This design was run with a modified .lib file in place of the original IHP SG13G2 PDK's. Gate delays, capacitances and power were changed (see the excerpt below), so these are not the results of the original IHP SG13G2. The PDK's .lef, .gds and wire RC files are unchanged.

$ cat config.mk
export PLATFORM = ihp-sg13g2
export DESIGN_NAME = aes_req_arbiter
export DESIGN_NICKNAME = d
export VERILOG_FILES = /design/src/rtl/aes_arb_pkg.sv /design/src/rtl/aes_rr_pick.sv /design/src/rtl/aes_req_arbiter.sv
export SDC_FILE = /design/constraint.sdc
export NUM_CORES = 1
export LEC_CHECK = 0
export BUFFER_PORTS_ARGS = -buffer_cell sg13g2_buf_2
export CAP_MARGIN = 40
export CORE_ASPECT_RATIO = 1.75
export CORE_MARGIN = 20
export CORE_UTILIZATION = 35
export CTS_BUF_LIST = sg13g2_buf_4
export DETAILED_ROUTE_END_ITERATION = 10
export GPL_TIMING_DRIVEN = 0
export LIB_FILES = /design/modified/sg13g2_stdcell_typ_1p20V_25C.lib
export PLACE_DENSITY = 0.73
export SETUP_SLACK_MARGIN = 0.15
export SLEW_MARGIN = 0
export SYNTH_ARGS = -nofsm -noshare
export SYNTH_HDL_FRONTEND = slang
export SYNTH_SLANG_ARGS = --single-unit
$ cat constraint.sdc
create_clock -name clk -period 1.65 [get_ports clk]
set_input_delay 0.33 -clock clk [delete_from_list [all_inputs] [get_ports clk]]
set_output_delay 0.33 -clock clk [all_outputs]
set_load 0.01 [all_outputs]
$ cat src/rtl/aes_arb_pkg.sv
// Shared definitions for the AES request arbiter.
//   AES_BLK_W   : width of one AES block / IV / result
//   AES_MODE_W  : width of the core mode field
//   arb_state_e : arbiter sequencing states (IDLE -> START -> WAIT -> RESP)
package aes_arb_pkg;

  localparam int AES_BLK_W  = 128;
  localparam int AES_MODE_W = 3;

  typedef enum logic [1:0] {
    IDLE  = 2'd0,
    START = 2'd1,
    WAIT  = 2'd2,
    RESP  = 2'd3
  } arb_state_e;

endpackage

$ cat src/rtl/aes_rr_pick.sv
// Combinational round-robin priority picker.
// Ports:
//   valid     in  NUM_REQ  request vector
//   rr_ptr    in  ID_W     highest-priority index (must be < NUM_REQ)
//   grant     out NUM_REQ  one-hot grant (all zero when nothing is valid)
//   winner    out ID_W     index of the granted requester (0 when none)
//   any_valid out 1        at least one request is valid
module aes_rr_pick #(
  parameter int NUM_REQ = 2,
  parameter int ID_W    = 3
) (
  input  logic [NUM_REQ-1:0] valid,
  input  logic [ID_W-1:0]    rr_ptr,
  output logic [NUM_REQ-1:0] grant,
  output logic [ID_W-1:0]    winner,
  output logic               any_valid
);

  always_comb begin
    grant     = '0;
    winner    = '0;
    any_valid = 1'b0;
    // Visit offsets from farthest to nearest; the last hit is the first valid
    // requester at or after rr_ptr (with wrap-around).
    for (int k = NUM_REQ - 1; k >= 0; k--) begin
      for (int i = 0; i < NUM_REQ; i++) begin
        if (valid[i] && (i == (int'(rr_ptr) + k) % NUM_REQ)) begin
          grant     = '0;
          grant[i]  = 1'b1;
          winner    = ID_W'(i);
          any_valid = 1'b1;
        end
      end
    end
  end

endmodule

$ cat src/rtl/aes_req_arbiter.sv
// Shares one AES core between NUM_REQ requesters. Jobs are accepted
// round-robin over valid/ready, the winner's operands are latched onto the
// core inputs, start is pulsed, and the core result is returned on the
// winner's response channel.
//
// Optional build macro AES_ARB_TIMEOUT_EN: adds a WAIT-state watchdog that
// returns rsp_err = 1 / rsp_data = 0 after TIMEOUT_CYCLES - 1 WAIT cycles.
//
// Ports:
//   clk, resetn                 clock, asynchronous active-low reset
//   req_valid/req_ready         per-requester job handshake
//   req_enc_dec/mode/data/iv    per-requester job operands (packed by index)
//   rsp_valid/rsp_ready         per-requester response handshake
//   rsp_data, rsp_err           shared response payload
//   aes_start ... aes_iv        latched operands and start pulse to the core
//   aes_result, aes_done        core result and completion pulse
//   busy, grant_id              status: not idle / current or last winner
module aes_req_arbiter
  import aes_arb_pkg::*;
#(
  parameter int NUM_REQ        = 2,
  parameter int ID_W           = 3,
  parameter int TIMEOUT_CYCLES = 1024
) (
  input  logic                            clk,
  input  logic                            resetn,
  input  logic [NUM_REQ-1:0]              req_valid,
  output logic [NUM_REQ-1:0]              req_ready,
  input  logic [NUM_REQ-1:0]              req_enc_dec,
  input  logic [AES_MODE_W*NUM_REQ-1:0]   req_mode,
  input  logic [AES_BLK_W*NUM_REQ-1:0]    req_data,
  input  logic [AES_BLK_W*NUM_REQ-1:0]    req_iv,
  output logic [NUM_REQ-1:0]              rsp_valid,
  input  logic [NUM_REQ-1:0]              rsp_ready,
  output logic [AES_BLK_W-1:0]            rsp_data,
  output logic                            rsp_err,
  output logic                            aes_start,
  output logic                            aes_enc_dec,
  output logic [AES_MODE_W-1:0]           aes_mode,
  output logic [AES_BLK_W-1:0]            aes_plaintext,
  output logic [AES_BLK_W-1:0]            aes_iv,
  input  logic [AES_BLK_W-1:0]            aes_result,
  input  logic                            aes_done,
  output logic                            busy,
  output logic [ID_W-1:0]                 grant_id
);

  if ((1 << ID_W) < NUM_REQ || NUM_REQ < 1 || NUM_REQ > 8) begin : g_bad_num_req
    $error("aes_req_arbiter: NUM_REQ must be 1..8 and fit in ID_W bits");
  end
  if (TIMEOUT_CYCLES < 2) begin : g_bad_timeout
    $error("aes_req_arbiter: TIMEOUT_CYCLES must be at least 2");
  end

  arb_state_e             state_q, state_d;
  logic [ID_W-1:0]        rr_ptr_q, rr_ptr_d;
  logic [ID_W-1:0]        grant_id_q, grant_id_d;
  logic                   enc_dec_q, enc_dec_d;
  logic [AES_MODE_W-1:0]  mode_q, mode_d;
  logic [AES_BLK_W-1:0]   pt_q, pt_d;
  logic [AES_BLK_W-1:0]   iv_q, iv_d;
  logic [AES_BLK_W-1:0]   rsp_data_q, rsp_data_d;

  logic [NUM_REQ-1:0]     pick_grant;
  logic [ID_W-1:0]        pick_winner;
  logic                   pick_any;

  logic                   sel_enc_dec;
  logic [AES_MODE_W-1:0]  sel_mode;
  logic [AES_BLK_W-1:0]   sel_data;
  logic [AES_BLK_W-1:0]   sel_iv;
  logic                   rsp_taken;

`ifdef AES_ARB_TIMEOUT_EN
  localparam int CNT_W = $clog2(TIMEOUT_CYCLES + 1);
  logic [CNT_W-1:0]       cnt_q, cnt_d;
  logic                   rsp_err_q, rsp_err_d;
`endif

  aes_rr_pick #(
    .NUM_REQ (NUM_REQ),
    .ID_W    (ID_W)
  ) u_pick (
    .valid     (req_valid),
    .rr_ptr    (rr_ptr_q),
    .grant     (pick_grant),
    .winner    (pick_winner),
    .any_valid (pick_any)
  );

  // Operand mux driven by the one-hot grant.
  always_comb begin
    sel_enc_dec = 1'b0;
    sel_mode    = '0;
    sel_data    = '0;
    sel_iv      = '0;
    for (int i = 0; i < NUM_REQ; i++) begin
      if (pick_grant[i]) begin
        sel_enc_dec = req_enc_dec[i];
        sel_mode    = req_mode[i*AES_MODE_W +: AES_MODE_W];
        sel_data    = req_data[i*AES_BLK_W +: AES_BLK_W];
        sel_iv      = req_iv[i*AES_BLK_W +: AES_BLK_W];
      end
    end
  end

  always_comb begin
    rsp_valid = '0;
    for (int i = 0; i < NUM_REQ; i++) begin
      rsp_valid[i] = (state_q == RESP) && (grant_id_q == ID_W'(i));
    end
  end

  // Only the granted requester's rsp_ready bit can complete a response.
  assign rsp_taken = |(rsp_valid & rsp_ready);

  always_comb begin
    state_d    = state_q;
    rr_ptr_d   = rr_ptr_q;
    grant_id_d = grant_id_q;
    enc_dec_d  = enc_dec_q;
    mode_d     = mode_q;
    pt_d       = pt_q;
    iv_d       = iv_q;
    rsp_data_d = rsp_data_q;
`ifdef AES_ARB_TIMEOUT_EN
    cnt_d      = cnt_q;
    rsp_err_d  = rsp_err_q;
`endif
    case (state_q)
      IDLE: begin
        if (pick_any) begin
          state_d    = START;
          grant_id_d = pick_winner;
          enc_dec_d  = sel_enc_dec;
          mode_d     = sel_mode;
          pt_d       = sel_data;
          iv_d       = sel_iv;
          rr_ptr_d   = (int'(pick_winner) + 1 >= NUM_REQ) ? '0 : pick_winner + 1'b1;
        end
      end
      START: begin
        // A done pulse here cannot belong to this job and is ignored.
        state_d = WAIT;
`ifdef AES_ARB_TIMEOUT_EN
        cnt_d   = '0;
`endif
      end
      WAIT: begin
        if (aes_done) begin
          state_d    = RESP;
          rsp_data_d = aes_result;
`ifdef AES_ARB_TIMEOUT_EN
          rsp_err_d  = 1'b0;
        end else begin
          cnt_d = cnt_q + 1'b1;
          if (cnt_d == CNT_W'(TIMEOUT_CYCLES - 1)) begin
            state_d    = RESP;
            rsp_data_d = '0;
            rsp_err_d  = 1'b1;
          end
`endif
        end
      end
      RESP: begin
        if (rsp_taken) begin
          state_d = IDLE;
        end
      end
      default: state_d = IDLE;
    endcase
  end

  always_ff @(posedge clk or negedge resetn) begin
    if (!resetn) begin
      state_q    <= IDLE;
      rr_ptr_q   <= '0;
      grant_id_q <= '0;
      enc_dec_q  <= 1'b0;
      mode_q     <= '0;
      pt_q       <= '0;
      iv_q       <= '0;
      rsp_data_q <= '0;
`ifdef AES_ARB_TIMEOUT_EN
      cnt_q      <= '0;
      rsp_err_q  <= 1'b0;
`endif
    end else begin
      state_q    <= state_d;
      rr_ptr_q   <= rr_ptr_d;
      grant_id_q <= grant_id_d;
      enc_dec_q  <= enc_dec_d;
      mode_q     <= mode_d;
      pt_q       <= pt_d;
      iv_q       <= iv_d;
      rsp_data_q <= rsp_data_d;
`ifdef AES_ARB_TIMEOUT_EN
      cnt_q      <= cnt_d;
      rsp_err_q  <= rsp_err_d;
`endif
    end
  end

  assign req_ready     = (state_q == IDLE) ? pick_grant : '0;
  assign aes_start     = (state_q == START);
  assign busy          = (state_q != IDLE);
  assign grant_id      = grant_id_q;
  assign aes_enc_dec   = enc_dec_q;
  assign aes_mode      = mode_q;
  assign aes_plaintext = pt_q;
  assign aes_iv        = iv_q;
  assign rsp_data      = rsp_data_q;
`ifdef AES_ARB_TIMEOUT_EN
  assign rsp_err       = rsp_err_q;
`else
  assign rsp_err       = 1'b0;
`endif

endmodule

$ cat ihp-sg13g2_excerpts/config.mk
# Excerpt of ihp-sg13g2/config.mk
# The design's config.mk overrides what is set with ?=.
export DONT_USE_CELLS += \
sg13g2_lgcp_1 \
sg13g2_sighold \
sg13g2_slgcp_1 \
sg13g2_dfrbp_2
export IO_PLACER_V ?= Metal2
export IO_PLACER_H ?= Metal3
export CORE_MARGIN ?= 17.5
export PLACE_DENSITY ?= 0.65
export MIN_ROUTING_LAYER    ?= Metal2
export MAX_ROUTING_LAYER    ?= Metal5
$ cat ihp-sg13g2_excerpts/tech.lef
# Excerpt of ihp-sg13g2/lef/sg13g2_tech.lef
LAYER Metal1
  TYPE ROUTING ;
  DIRECTION HORIZONTAL ;
  PITCH 0.42 ;
  WIDTH 0.16 ;
END Metal1
LAYER Metal2
  TYPE ROUTING ;
  DIRECTION VERTICAL ;
  PITCH 0.48 ;
  WIDTH 0.20 ;
END Metal2
LAYER Metal3
  TYPE ROUTING ;
  DIRECTION HORIZONTAL ;
  PITCH 0.42 ;
  WIDTH 0.20 ;
END Metal3
LAYER Metal4
  TYPE ROUTING ;
  DIRECTION VERTICAL ;
  PITCH 0.48 ;
  WIDTH 0.20 ;
END Metal4
LAYER Metal5
  TYPE ROUTING ;
  DIRECTION HORIZONTAL ;
  PITCH 0.42 ;
  WIDTH 0.20 ;
END Metal5
# Excerpt of ihp-sg13g2/lef/sg13g2_stdcell.lef
SITE CoreSite
  CLASS CORE ;
  SIZE 0.48 BY 3.78 ;
END CoreSite
$ cat ihp-sg13g2_excerpts/setRC.tcl
# Excerpt of ihp-sg13g2/setRC.tcl
# Resistance in kohm and capacitance in pF, per um of wire. Final timing uses extracted values instead.
set_layer_rc -layer Metal2 -resistance 2.53519E-03 -capacitance 1.69121E-04
set_layer_rc -layer Metal3 -resistance 1.54329E-03 -capacitance 1.82832E-04
set_layer_rc -layer Metal4 -resistance 6.31424E-04 -capacitance 1.66454E-04
set_layer_rc -layer Metal5 -resistance 6.84051E-04 -capacitance 8.57431E-05
set_wire_rc -signal -resistance 2.07259E-03 -capacitance 1.73072E-04
set_wire_rc -clock -resistance 2.48603E-03 -capacitance 1.44812E-04
$ cat ihp-sg13g2_excerpts/modified/cells.lib
/* Modified .lib (not the original IHP SG13G2 values) */
/* An excerpt, not the whole library; the values are the modified ones that the flow read. It holds,
   for a selection of cell families, the type with the most total area after synthesis. It also
   covers part of the worst setup path after layout. Delay tables are given for some arcs of that
   path, cut to the rows and columns near its slews and loads. The other tables are samples, cut to
   their first index points. Everything else is left out. */
/* /design/modified/sg13g2_stdcell_typ_1p20V_25C.lib (modified) */
library (sg13g2_stdcell_typ_1p20V_25C) {
  delay_model : table_lookup;
  capacitive_load_unit (1,pf);
  leakage_power_unit : "1pW";
  time_unit : "1ns";
  voltage_unit : "1V";
  input_threshold_pct_fall : 50;
  input_threshold_pct_rise : 50;
  nom_voltage : 1.2;
  output_threshold_pct_fall : 50;
  output_threshold_pct_rise : 50;
  slew_lower_threshold_pct_fall : 20;
  slew_lower_threshold_pct_rise : 20;
  slew_upper_threshold_pct_fall : 80;
  slew_upper_threshold_pct_rise : 80;
  power_lut_template (POWER_7x7ds1) {
    variable_1 : input_transition_time;
    variable_2 : total_output_net_capacitance;
  }
  lu_table_template (TIMING_DELAY_7x7ds1) {
    variable_1 : input_net_transition;
    variable_2 : total_output_net_capacitance;
  }
  power_lut_template (passive_POWER_7x1ds1) {
    variable_1 : input_transition_time;
  }
  cell (sg13g2_a21oi_1) {
    area : 9.072;
    cell_leakage_power : 58.3833;
    pin (Y) {
      direction : "output";
      function : "!((A1*A2)+B1)";
      max_capacitance : 0.3;
      timing () {
        related_pin : "A1";
        timing_sense : negative_unate;
        timing_type : combinational;
        cell_rise (TIMING_DELAY_7x7ds1) {
          index_1 ("0.0186, 0.0966");
          index_2 ("0.001, 0.0234, 0.039");
          values ( \
            "0.0290843, 0.110796, 0.166616", \
            "0.0450416, 0.13092, 0.187004" \
          );
        }
      }
    }
    pin (A1) {
      direction : "input";
      capacitance : 0.00244128;
    }
    pin (A2) {
      direction : "input";
      capacitance : 0.00247009;
    }
    pin (B1) {
      direction : "input";
      capacitance : 0.00233141;
    }
  }
  cell (sg13g2_and2_1) {
    area : 9.072;
    cell_leakage_power : 61.9245;
    pin (X) {
      direction : "output";
      function : "(A*B)";
      max_capacitance : 0.3;
    }
    pin (A) {
      direction : "input";
      capacitance : 0.00185607;
    }
    pin (B) {
      direction : "input";
      capacitance : 0.00185137;
    }
  }
  cell (sg13g2_and3_1) {
    area : 12.7008;
    pin (X) {
      direction : "output";
      function : "(A*B*C)";
      max_capacitance : 0.3;
      timing () {
        related_pin : "B";
        timing_sense : positive_unate;
        timing_type : combinational;
        cell_rise (TIMING_DELAY_7x7ds1) {
          index_1 ("0.0186, 0.0966");
          index_2 ("0.001, 0.0234, 0.039");
          values ( \
            "0.0852301, 0.150132, 0.188062", \
            "0.111612, 0.177133, 0.215095" \
          );
        }
      }
    }
    pin (A) {
      direction : "input";
      capacitance : 0.00185108;
    }
    pin (B) {
      direction : "input";
      capacitance : 0.00183552;
    }
    pin (C) {
      direction : "input";
      capacitance : 0.00184141;
    }
  }
  cell (sg13g2_buf_16) {
    area : 45.36;
    pin (X) {
      direction : "output";
      function : "A";
      max_capacitance : 4.8;
      timing () {
        related_pin : "A";
        timing_sense : positive_unate;
        timing_type : combinational;
        cell_rise (TIMING_DELAY_7x7ds1) {
          index_1 ("0.0186, 0.0966, 0.174");
          index_2 ("0.001, 0.3744");
          values ( \
            "0.062686, 0.145535", \
            "0.104843, 0.189029", \
            "0.132189, 0.218633" \
          );
        }
      }
    }
    pin (A) {
      direction : "input";
      capacitance : 0.0132989;
    }
  }
  cell (sg13g2_buf_2) {
    area : 9.072;
    pin (X) {
      direction : "output";
      function : "A";
      max_capacitance : 0.6;
      timing () {
        related_pin : "A";
        timing_sense : positive_unate;
        timing_type : combinational;
        cell_rise (TIMING_DELAY_7x7ds1) {
          index_1 ("0.0186, 0.0966");
          index_2 ("0.001, 0.0468");
          values ( \
            "0.0627965, 0.141346", \
            "0.104729, 0.18449" \
          );
        }
      }
    }
    pin (A) {
      direction : "input";
      capacitance : 0.00204302;
    }
  }
  cell (sg13g2_buf_8) {
    area : 23.5872;
    cell_leakage_power : 540.298;
    pin (X) {
      direction : "output";
      function : "A";
      max_capacitance : 2.4;
      timing () {
        related_pin : "A";
        timing_sense : positive_unate;
        timing_type : combinational;
        cell_fall (TIMING_DELAY_7x7ds1) {
          index_1 ("0.0186, 0.0966");
          index_2 ("0.001, 0.1872");
          values ( \
            "0.0706057, 0.144014", \
            "0.112222, 0.186985" \
          );
        }
      }
    }
    pin (A) {
      direction : "input";
      capacitance : 0.00668131;
    }
  }
  cell (sg13g2_dfrbpq_1) {
    area : 48.9888;
    cell_leakage_power : 423.728;
    pin (Q) {
      direction : "output";
      function : "IQ";
      max_capacitance : 0.3;
      timing () {
        related_pin : "CLK";
        timing_sense : non_unate;
        timing_type : rising_edge;
        cell_fall (TIMING_DELAY_7x7ds1) {
          index_1 ("0.0186, 0.0966, 0.174");
          index_2 ("0.001, 0.0234");
          values ( \
            "0.131142, 0.17775", \
            "0.16311, 0.209825", \
            "0.1846, 0.231291" \
          );
        }
      }
    }
    pin (CLK) {
      direction : "input";
      capacitance : 0.00282507;
      internal_power () {
        rise_power (passive_POWER_7x1ds1) {
          index_1 ("0.0186, 0.0966, 0.174");
          values ( \
            "0.0101631, 0.00980766, 0.00983195" \
          );
        }
      }
    }
    pin (D) {
      direction : "input";
      capacitance : 0.00144801;
    }
    pin (RESET_B) {
      direction : "input";
      capacitance : 0.00518839;
    }
    ff (IQ,IQN) {
      clear : "RESET_B'";
      clocked_on : "CLK";
      next_state : "D";
    }
  }
  cell (sg13g2_inv_1) {
    area : 5.4432;
    cell_leakage_power : 42.2121;
    pin (Y) {
      direction : "output";
      function : "!(A)";
      max_capacitance : 0.3;
      timing () {
        related_pin : "A";
        timing_sense : negative_unate;
        timing_type : combinational;
        cell_rise (TIMING_DELAY_7x7ds1) {
          index_1 ("0.0186, 0.0966");
          index_2 ("0.001, 0.0234, 0.039");
          values ( \
            "0.0146009, 0.0602768, 0.0909773", \
            "0.0282817, 0.0904391, 0.122363" \
          );
        }
      }
    }
    pin (A) {
      direction : "input";
      capacitance : 0.00301082;
    }
  }
  cell (sg13g2_mux2_1) {
    area : 18.144;
    cell_leakage_power : 123.169;
    pin (X) {
      direction : "output";
      function : "(!S*A0)+(S*A1)";
      max_capacitance : 0.3;
      timing () {
        related_pin : "A0";
        timing_sense : positive_unate;
        timing_type : combinational;
        cell_rise (TIMING_DELAY_7x7ds1) {
          index_1 ("0.0186, 0.0966");
          index_2 ("0.001, 0.0234");
          values ( \
            "0.0715415, 0.135491", \
            "0.103701, 0.167952" \
          );
        }
      }
      internal_power () {
        related_pin : "S";
        rise_power (POWER_7x7ds1) {
          index_1 ("0.0186, 0.0966");
          index_2 ("0.001, 0.0234");
          values ( \
            "0.00626297, 0.00652559", \
            "0.00619995, 0.00644924" \
          );
        }
      }
    }
    pin (A0) {
      direction : "input";
      capacitance : 0.00272494;
    }
    pin (A1) {
      direction : "input";
      capacitance : 0.00282692;
    }
    pin (S) {
      direction : "input";
      capacitance : 0.0049493;
    }
  }
  cell (sg13g2_nand4_1) {
    area : 10.8864;
    cell_leakage_power : 48.5331;
    pin (Y) {
      direction : "output";
      function : "!(A*B*C*D)";
      max_capacitance : 0.3;
      timing () {
        related_pin : "A";
        timing_sense : negative_unate;
        timing_type : combinational;
        cell_rise (TIMING_DELAY_7x7ds1) {
          index_1 ("0.0186, 0.0966, 0.174");
          index_2 ("0.001, 0.0234");
          values ( \
            "0.0182604, 0.0608041", \
            "0.035192, 0.0897787", \
            "0.043598, 0.112884" \
          );
        }
      }
      internal_power () {
        related_pin : "D";
        rise_power (POWER_7x7ds1) {
          index_1 ("0.0186, 0.0966, 0.174");
          index_2 ("0.001, 0.0234, 0.039");
          values ( \
            "0.00239979, 0.00236124, 0.00235849", \
            "0.00219189, 0.0022757, 0.00222327", \
            "0.00221516, 0.00221847, 0.0022445" \
          );
        }
      }
    }
    pin (A) {
      direction : "input";
      capacitance : 0.00209585;
    }
    pin (B) {
      direction : "input";
      capacitance : 0.00219755;
    }
    pin (C) {
      direction : "input";
      capacitance : 0.00221122;
    }
    pin (D) {
      direction : "input";
      capacitance : 0.00218952;
    }
  }
  cell (sg13g2_nor2_1) {
    area : 7.2576;
    cell_leakage_power : 39.8033;
    pin (Y) {
      direction : "output";
      function : "!(A+B)";
      max_capacitance : 0.3;
    }
    pin (A) {
      direction : "input";
      capacitance : 0.00334475;
    }
    pin (B) {
      direction : "input";
      capacitance : 0.00321097;
    }
  }
  cell (sg13g2_nor2_2) {
    area : 10.8864;
    pin (Y) {
      direction : "output";
      function : "!(A+B)";
      max_capacitance : 0.3;
      timing () {
        related_pin : "B";
        timing_sense : negative_unate;
        timing_type : combinational;
        cell_rise (TIMING_DELAY_7x7ds1) {
          index_1 ("0.0186, 0.0966");
          index_2 ("0.001, 0.0234");
          values ( \
            "0.0208108, 0.0665425", \
            "0.0345619, 0.0892721" \
          );
        }
      }
    }
    pin (A) {
      direction : "input";
      capacitance : 0.00638365;
    }
    pin (B) {
      direction : "input";
      capacitance : 0.00616475;
    }
  }
  cell (sg13g2_o21ai_1) {
    area : 9.072;
    cell_leakage_power : 65.8528;
    pin (Y) {
      direction : "output";
      function : "!((A1+A2)*B1)";
      max_capacitance : 0.3;
      timing () {
        related_pin : "A1";
        timing_sense : negative_unate;
        timing_type : combinational;
        cell_rise (TIMING_DELAY_7x7ds1) {
          index_1 ("0.0186, 0.0966, 0.174");
          index_2 ("0.001, 0.0234");
          values ( \
            "0.0681783, 0.2281", \
            "0.0972553, 0.261153", \
            "0.116162, 0.28944" \
          );
        }
      }
    }
    pin (A1) {
      direction : "input";
      capacitance : 0.0023938;
    }
    pin (A2) {
      direction : "input";
      capacitance : 0.00237183;
    }
    pin (B1) {
      direction : "input";
      capacitance : 0.00227884;
    }
  }
  cell (sg13g2_or2_1) {
    area : 9.072;
    cell_leakage_power : 80.4265;
    pin (X) {
      direction : "output";
      function : "(A+B)";
      max_capacitance : 0.3;
      timing () {
        related_pin : "A";
        timing_sense : positive_unate;
        timing_type : combinational;
        cell_rise (TIMING_DELAY_7x7ds1) {
          index_1 ("0.0186, 0.0966");
          index_2 ("0.001, 0.0234");
          values ( \
            "0.0450934, 0.0978728", \
            "0.0748243, 0.128022" \
          );
        }
      }
    }
    pin (A) {
      direction : "input";
      capacitance : 0.00199969;
    }
    pin (B) {
      direction : "input";
      capacitance : 0.00186067;
    }
  }
  cell (sg13g2_tielo) {
    area : 7.2576;
    cell_leakage_power : 34.1303;
    pin (L_LO) {
      direction : "output";
      function : "0";
    }
  }
}
The following results are with the modified .lib, not the original.
Yosys cells after proc, flatten, opt, wreduce, memory -nomap -nowiden
Cells that the tools add are included.
{ "op_classes": {"n_addsub": 3, "muxes": 25, "eq_ne": 8, "n_reduce_logical": 15, "n_bitwise": 2, "magnitude_cmp": 1} }
{ "op_table": {"columns": ["operator", "n"], "rows": [
  ["2-to-1 mux 128 bit", 4],
  ["logical NOT 32 bit", 2],
  ["2-to-1 mux 2 bit", 7],
  ["2-to-1 mux 1 bit", 11],
  ["case mux 2 bit (4 select lines)", 1],
  ["logical AND 1 bit", 6],
  ["2-to-1 mux 3 bit", 2],
  ["!= test 2 bit (second input constant)", 3],
  ["adder 3 x 1 -> 4 bit (second input constant)", 1],
  ["equality test 2 bit (second input constant)", 2],
  [">= comparator 4 x 2 -> 1 bit (second input constant)", 1],
  ["AND reduction 2 bit", 2],
  ["equality test 3 x 1 -> 1 bit (second input constant)", 1],
  ["logical NOT 3 bit", 1],
  ["AND reduction 3 bit", 1],
  ["adder 1 bit (second input constant)", 2],
  ["AND 2 bit", 1],
  ["equality test 2 x 1 -> 1 bit (second input constant)", 1],
  ["equality test 2 bit (first input constant)", 1],
  ["logical NOT 2 bit", 1],
  ["nonzero test 2 bit", 1],
  ["OR reduction 2 bit", 1],
  ["AND 1 bit (first input constant)", 1]
]} }
{ "totals": {"in_bits": 655, "out_inout_bits": 398, "wordCells": 62, "regBits": 394} }

Logic depth before layout (Yosys ltp)
{ "logic_depth": {"ltp_word": 10, "ltp_mapped": 9, "depth_no_buf": 4} }

By module
A second synthesis with hierarchy kept.
{ "hier_totals": {"cells_unflattened": 1783, "hier_area_um2": 33963.0} }
{ "by_module_without_submodules": {"columns": ["mod", "cells_per_inst", "area_per_inst_um2", "seq_area_each_um2", "n_inst"], "rows": [
  ["aes_req_arbiter", 1774, 33892.2, 19301.6, 1],
  ["aes_rr_pick", 9, 70.8, 0.0, 1]
]} }

Least setup slack after synthesis
No wires, ideal clock.
{ "synth_timing": {"kind": "input to output", "start": "in req_valid[1]", "end": "out req_ready[0]", "n_path_buf": 3, "arrival_ns": 0.806, "setup_slack_ns": 0.514, "required_time_ns": 1.320, "stages": 5, "path_cell_list": "buf_8 > nand2_2 > buf_4 > buf_1 > and3_1"} }
{ "synth_between": {"elab_chain_len": 5, "word_cells_on_any_way": 6, "classes_between": "mux (4); reduce/logical (2)"} }
{ "synth_lines": {"columns": ["item", "line_no", "text"], "rows": [
  ["start, declared", "aes_req_arbiter.sv:27", "input logic [NUM_REQ-1:0] req_valid,"],
  ["logical AND 1 bit", "aes_rr_pick.sv:27", "if (valid[i] && (i == (int'(rr_ptr) + k) % NUM_REQ)) begin"],
  ["2-to-1 mux 2 bit (2 in series)", "aes_rr_pick.sv:27", null],
  ["2-to-1 mux 2 bit (*)", "aes_rr_pick.sv:27", null],
  ["2-to-1 mux 2 bit (*)", "aes_req_arbiter.sv:204", "assign req_ready = (state_q == IDLE) ? pick_grant : '0;"],
  ["end, declared", "aes_req_arbiter.sv:28", "output logic [NUM_REQ-1:0] req_ready,"]
]} }
Every way passes the cells marked *; elsewhere a longest branch is shown, timed or not.

Worst setup path after layout
{ "layout_timing": {"start": "reg state_q[0]", "end": "out req_ready[1]"} }
{ "layout_between": {"elab_chain_len": 2} }
{ "layout_lines": {"columns": ["item", "line_no", "text"], "rows": [
  ["start, declared", "aes_req_arbiter.sv:55", "arb_state_e state_q, state_d;"],
  ["start signal, assigned", "aes_req_arbiter.sv:189", "state_q <= state_d;"],
  ["logical NOT 2 bit", "aes_req_arbiter.sv:204", null],
  ["2-to-1 mux 2 bit", "aes_req_arbiter.sv:204", null]
]} }
Every way passes these cells.

The excerpt's cells in the synthesized netlist
{ "synth_cell_usage": {"columns": ["lib_cell", "n", "area_um2"], "rows": [
  ["dfrbpq_1", 392, 19203.6],
  ["nand4_1", 436, 4746.5],
  ["mux2_1", 129, 2340.6],
  ["o21ai_1", 219, 1986.8],
  ["buf_8", 52, 1226.5],
  ["buf_2", 131, 1188.4],
  ["a21oi_1", 86, 780.2],
  ["and2_1", 86, 780.2],
  ["buf_16", 10, 453.6],
  ["nor2_1", 5, 36.3],
  ["and3_1", 2, 25.4],
  ["nor2_2", 2, 21.8],
  ["inv_1", 2, 10.9],
  ["or2_1", 1, 9.1],
  ["tielo", 1, 7.3],
  ["other types (9)", 336, 3237.1],
  ["total", 1890, 36054.2]
]} }

Cell delays on the worst setup path of the routed design
Extracted parasitics: loads include the wires, and delays are computed at the effective capacitance, not at the whole load.
{ "layout_launch": {"kind": "register to output", "launch_clk_at_ns": 0.5219} }
{ "layout_arcs": {"columns": ["lib_cell", "arc", "edges", "wire_delay_in_ns", "input_slew_ns", "fanout", "load_pF", "arc_delay_ns", "out_arrival_ns"], "rows": [
  ["dfrbpq_1", "CLK -> Q", "rise -> fall", 0.0000, 0.0566, 1, 0.0076, 0.1604, 0.6824],
  ["buf_8", "A -> X", "fall -> fall", 0.0001, 0.0275, 2, 0.0117, 0.0796, 0.7620],
  ["nor2_2", "B -> Y", "fall -> rise", 0.0002, 0.0227, 1, 0.0155, 0.0513, 0.8135],
  ["buf_16", "A -> X", "rise -> rise", 0.0002, 0.0530, 5, 0.0456, 0.0908, 0.9045],
  ["buf_2", "A -> X", "rise -> rise", 0.0017, 0.0294, 1, 0.0161, 0.0944, 1.0005],
  ["buf_16", "A -> X", "rise -> rise", 0.0002, 0.0483, 3, 0.0136, 0.0816, 1.0823],
  ["and3_1", "B -> X", "rise -> rise", 0.0001, 0.0211, 1, 0.0080, 0.1063, 1.1887],
  ["buf_8", "A -> X", "rise -> rise", 0.0000, 0.0426, 2, 0.0228, 0.0851, 1.2738],
  ["buf_16", "A -> X", "rise -> rise", 0.0004, 0.0285, 1, 0.0395, 0.0761, 1.3503]
]} }
{ "layout_path_end": {"arrival_ns": 1.3528, "required_time_ns": 1.3200, "setup_slack_ns": -0.0328} }

The following results are with the modified .lib, not the original.
==> load_flow_metrics.sql <==
INSERT INTO impl_metrics (metric_group, metric, value, unit) VALUES
('status', 'run_status', 'complete, but fails checks', ''),
('status', 'failed_checks', 'max-fanout violations, negative setup slack', ''),
('detailed_routing', 'ant_nets', '0', ''),
('worst_setup_path', 'rrSetupSlack', '100', 'ps'),
('layout', 'num-nets-final', '4647', ''),
('power_and_ir_drop', 'power_density', '681', 'nW/um^2'),
('min_path', 'worst_hold_path.num_cells', '4', ''),
('timing', 'post-route-worst-setup-slack', '-32.8', 'ps'),
('grt', 'grt_pass1_wl', '259', 'mm'),
('synthesis', 'yosys_warnings', '1', ''),
('synthesis', 'muxShareOfSynthArea', '0.0649', ''),
('grt', 'global_route_overflow', '0', ''),
('placement', 'dpl.hpwl', '131', 'mm'),
('timing', 'worst_clock_skew', '37.0', 'ps'),
('cts', 'cts_made_buffers', '95', ''),
('worst_setup_path', 'worst_r2r_path_depth', '11', ''),
('floorplanning', 'die_h', '465', 'um'),
('floorplanning', 'core_region_area', '102000', 'um^2'),
('grt', 'number_of_antenna_violations_at_the_first_check_in_global_routing', '3', ''),
('power_and_ir_drop', 'leakage', '2080', 'nW'),
('synthesis', 'synth_area_per_cell', '19.1', 'um^2'),
('layout', 'areaGrowthSynthToFinish', '69.3', '%'),
('worst_setup_path', 'worst_setup_path_end_kind', 'output port', ''),
('timing', 'report.final.hold_viol_count', '0', ''),
('placement', 'gp_routability_congestion', '0.687', ''),
('worst_setup_path', 'crit-reg2reg-capture', 'aes_iv[125]', ''),
('min_path', 'hold_path_startpoint', 'req_data[192]', ''),
('detailed_routing', 'routedLengthmetal2', '78.8', 'mm'),
('synthesis', 'synthXorXnorAreaFrac', '0', ''),
('worst_setup_path', 'cp.required', '1320', 'ps'),
('timing', 'grt_setup_unrepaired', 'yes', ''),
('synthesis', 'synth_comb_area_leader', 'simple AND/OR/NAND/NOR gates', ''),
('timing', 'final.min_clock_period', '1680', 'ps'),
('floorplanning', 'rows', '111', ''),
('detailed_routing', 'drt_iter0_drc', '3625', ''),
('detailed_routing', 'postRouteWirelength', '197', 'mm'),
('synthesis', 'synth_compound_area_frac', '0.0901', ''),
('synthesis', 'ys.flop_type', 'sg13g2_dfrbpq_1', ''),
('timing', 'final_report_max_slew_violation_count', '0', ''),
('flow_run', 'cap_violations', '0', ''),
('synthesis', 'synth_area', '36100', 'um^2'),
('floorplanning', 'initial_cell_density_of_the_core', '0.355', ''),
('layout', 'layout.cells.most_common_list', 'sg13g2_buf_2, sg13g2_dlygate4sd3_1, sg13g2_nand4_1, sg13g2_dfrbpq_1, sg13g2_buf_1', ''),
('timing', 'fanout_violations', '1', ''),
('timing', 'setup_viol_count_final', '3', ''),
('worst_setup_path', 'worstReg2RegStart', 'state_q[0]', ''),
('cts', 'clk_latency', '550', 'ps'),
('layout', 'final_core_utilization', '0.600', ''),
('placement', 'numPortBuffers', '1047', ''),
('floorplanning', 'tapcell.inserted', '0', ''),
('placement', 'pre_cts_slack', '-439', 'ps'),
('cts', 'clkSinkCount', '392', ''),
('synthesis', 'syn-instance-count', '1890', ''),
('floorplanning', 'fp.dieW', '283', 'um'),
('synthesis', 'synth-simple-area-share', '0.212', ''),
('cts', 'cts.htree.levels', '4', ''),
('detailed_routing', 'via_count', '29855', ''),
('timing', 'max_clock_freq', '594', 'MHz'),
('timing', 'timing.max_slew.rel_slack', '0.846', ''),
('grt', 'grt_max_degree', '17', ''),
('floorplanning', 'design.die.area', '131000', 'um^2'),
('worst_setup_path', 'critical_path_class', 'flop to output port', ''),
('layout', 'fillCellCount', '4559', ''),
('worst_setup_path', 'startpoint_type', 'flop', ''),
('power_and_ir_drop', 'vdd_drop_max', '18.9', 'mV'),
('detailed_routing', 'detail_route.drc_violations', '0', ''),
('synthesis', 'synth_seq_cells', '392', ''),
('layout', 'layout_commonest_cell', 'sg13g2_buf_2', ''),
('detailed_routing', 'metal3_wirelength', '83.9', 'mm'),
('synthesis', 'yosysSeqAreaShare', '0.533', ''),
('min_path', 'min-delay-path-class', 'input pin to flop', '');
## how the worst max path moves through the flow
stage	slack, ps	endpoint	depth (start not counted)	start
after floorplan	510	req_ready[0]	5	req_valid[1]
after global placement	-4530	rsp_data[29]	1	resetn
after detailed placement	-440	aes_plaintext[100]	6	resetn
after CTS	-80	req_ready[0]	8	state_q[1]
after global routing	-170	req_ready[1]	8	state_q[1]
final	-30	req_ready[1]	8	state_q[0]
## sequential cells by signal (all words and copies together) (netlist names)
name           count
state_q            2
aes_iv           128
rsp_data         128
aes_enc_dec        1
aes_mode           3
grant_id           1
aes_plaintext    128
rr_ptr_q           1
## routing by layer
layer,GRT usage,up-vias,part of all wire
Metal2,0.409,14344,0.40
Metal5,0.000651,-,0.0097
Metal1,-,11755,-
Metal4,0.0589,263,0.16
Metal3,0.279,3493,0.43
## critical path: stages, from the launching register on
cell             delay (ps)
sg13g2_dfrbpq_1         160
sg13g2_buf_8             80
sg13g2_nor2_2            50
sg13g2_buf_16            90
sg13g2_buf_2             90
sg13g2_buf_16            80
sg13g2_and3_1           110
sg13g2_buf_8             90
sg13g2_buf_16            80
## cell usage after synthesis (2+ instances only)
library cell / instances / area, um^2
sg13g2_o21ai_1: 219 / 1990
sg13g2_and3_1: 2 / 25.4
sg13g2_nor2_2: 2 / 21.8
sg13g2_dfrbpq_1: 392 / 19200
sg13g2_a21o_1: 2 / 25.4
sg13g2_buf_1: 36 / 261
sg13g2_nor2_1: 5 / 36.3
sg13g2_buf_16: 10 / 454
sg13g2_inv_1: 2 / 10.9
sg13g2_nand4_1: 436 / 4750
sg13g2_buf_8: 52 / 1230
sg13g2_buf_4: 32 / 464
sg13g2_buf_2: 131 / 1190
sg13g2_a21oi_1: 86 / 780
sg13g2_a22oi_1: 42 / 456
sg13g2_nand2_1: 3 / 21.8
sg13g2_nand3_1: 218 / 1980
sg13g2_mux2_1: 129 / 2340
sg13g2_and2_1: 86 / 780
## area by class of cell
type                            count  area (um^2)  share of cell area
Clock inverter                     17          127             0.00208
Tie cell                            3         21.8            0.000357
Clock buffer                      128         1860              0.0304
Buffer                            261         3850              0.0630
Inverter                            3         21.8            0.000357
Sequential cell                   392        19200               0.315
Timing Repair Buffer             2003        22700               0.372
Antenna cell                        1         5.44           0.0000892
Multi-Input combinational cell   1233        13200               0.217
## where the power goes
| part | internal (W) | switching (W) |
|---|---|---|
| Clock | 0.00262 | 0.00287 |
| Sequential | 0.0175 | 0.00220 |
| Combinational | 0.00725 | 0.00911 |
| Total | 0.0274 | 0.0142 |
## timing repair
item                                    4_1_cts  5_1_grt
gates resized for setup                      49       38
endpoints found under the hold margin       378       18
setup buffers                                13       10
hold buffers                                633       19
pin swaps                                     1        3
endpoints found under the setup margin       35      128
## through the flow
step                hold slack, ps  instances  total power [W]  instance area [um^2]   TNS, ps
floorplan                      215       1892           0.0249                 36100         0
global placement               203       2939           0.0320                 45600  -1631720
detailed placement             205       3224           0.0326                 47600    -30300
CTS                          0.140       4015           0.0391                 60400      -145
global route                  8.08       4040           0.0428                 61000      -640
finish                        91.6       4041           0.0416                 61000     -58.5
## logic make-up (layout without fill, tap and decap cells)
| family | Yosys count | after routing |
|---|---|---|
| AND/OR/NAND/NOR | 755 | 755 |
| flip-flops | 392 | 392 |
| AO/OA/AOI/OAI | 349 | 349 |
| buffers and inverters | 264 | 2412 |
| multiplexers | 129 | 129 |
| other | 1 | 4 |
(Power assumes the default switching activity.)
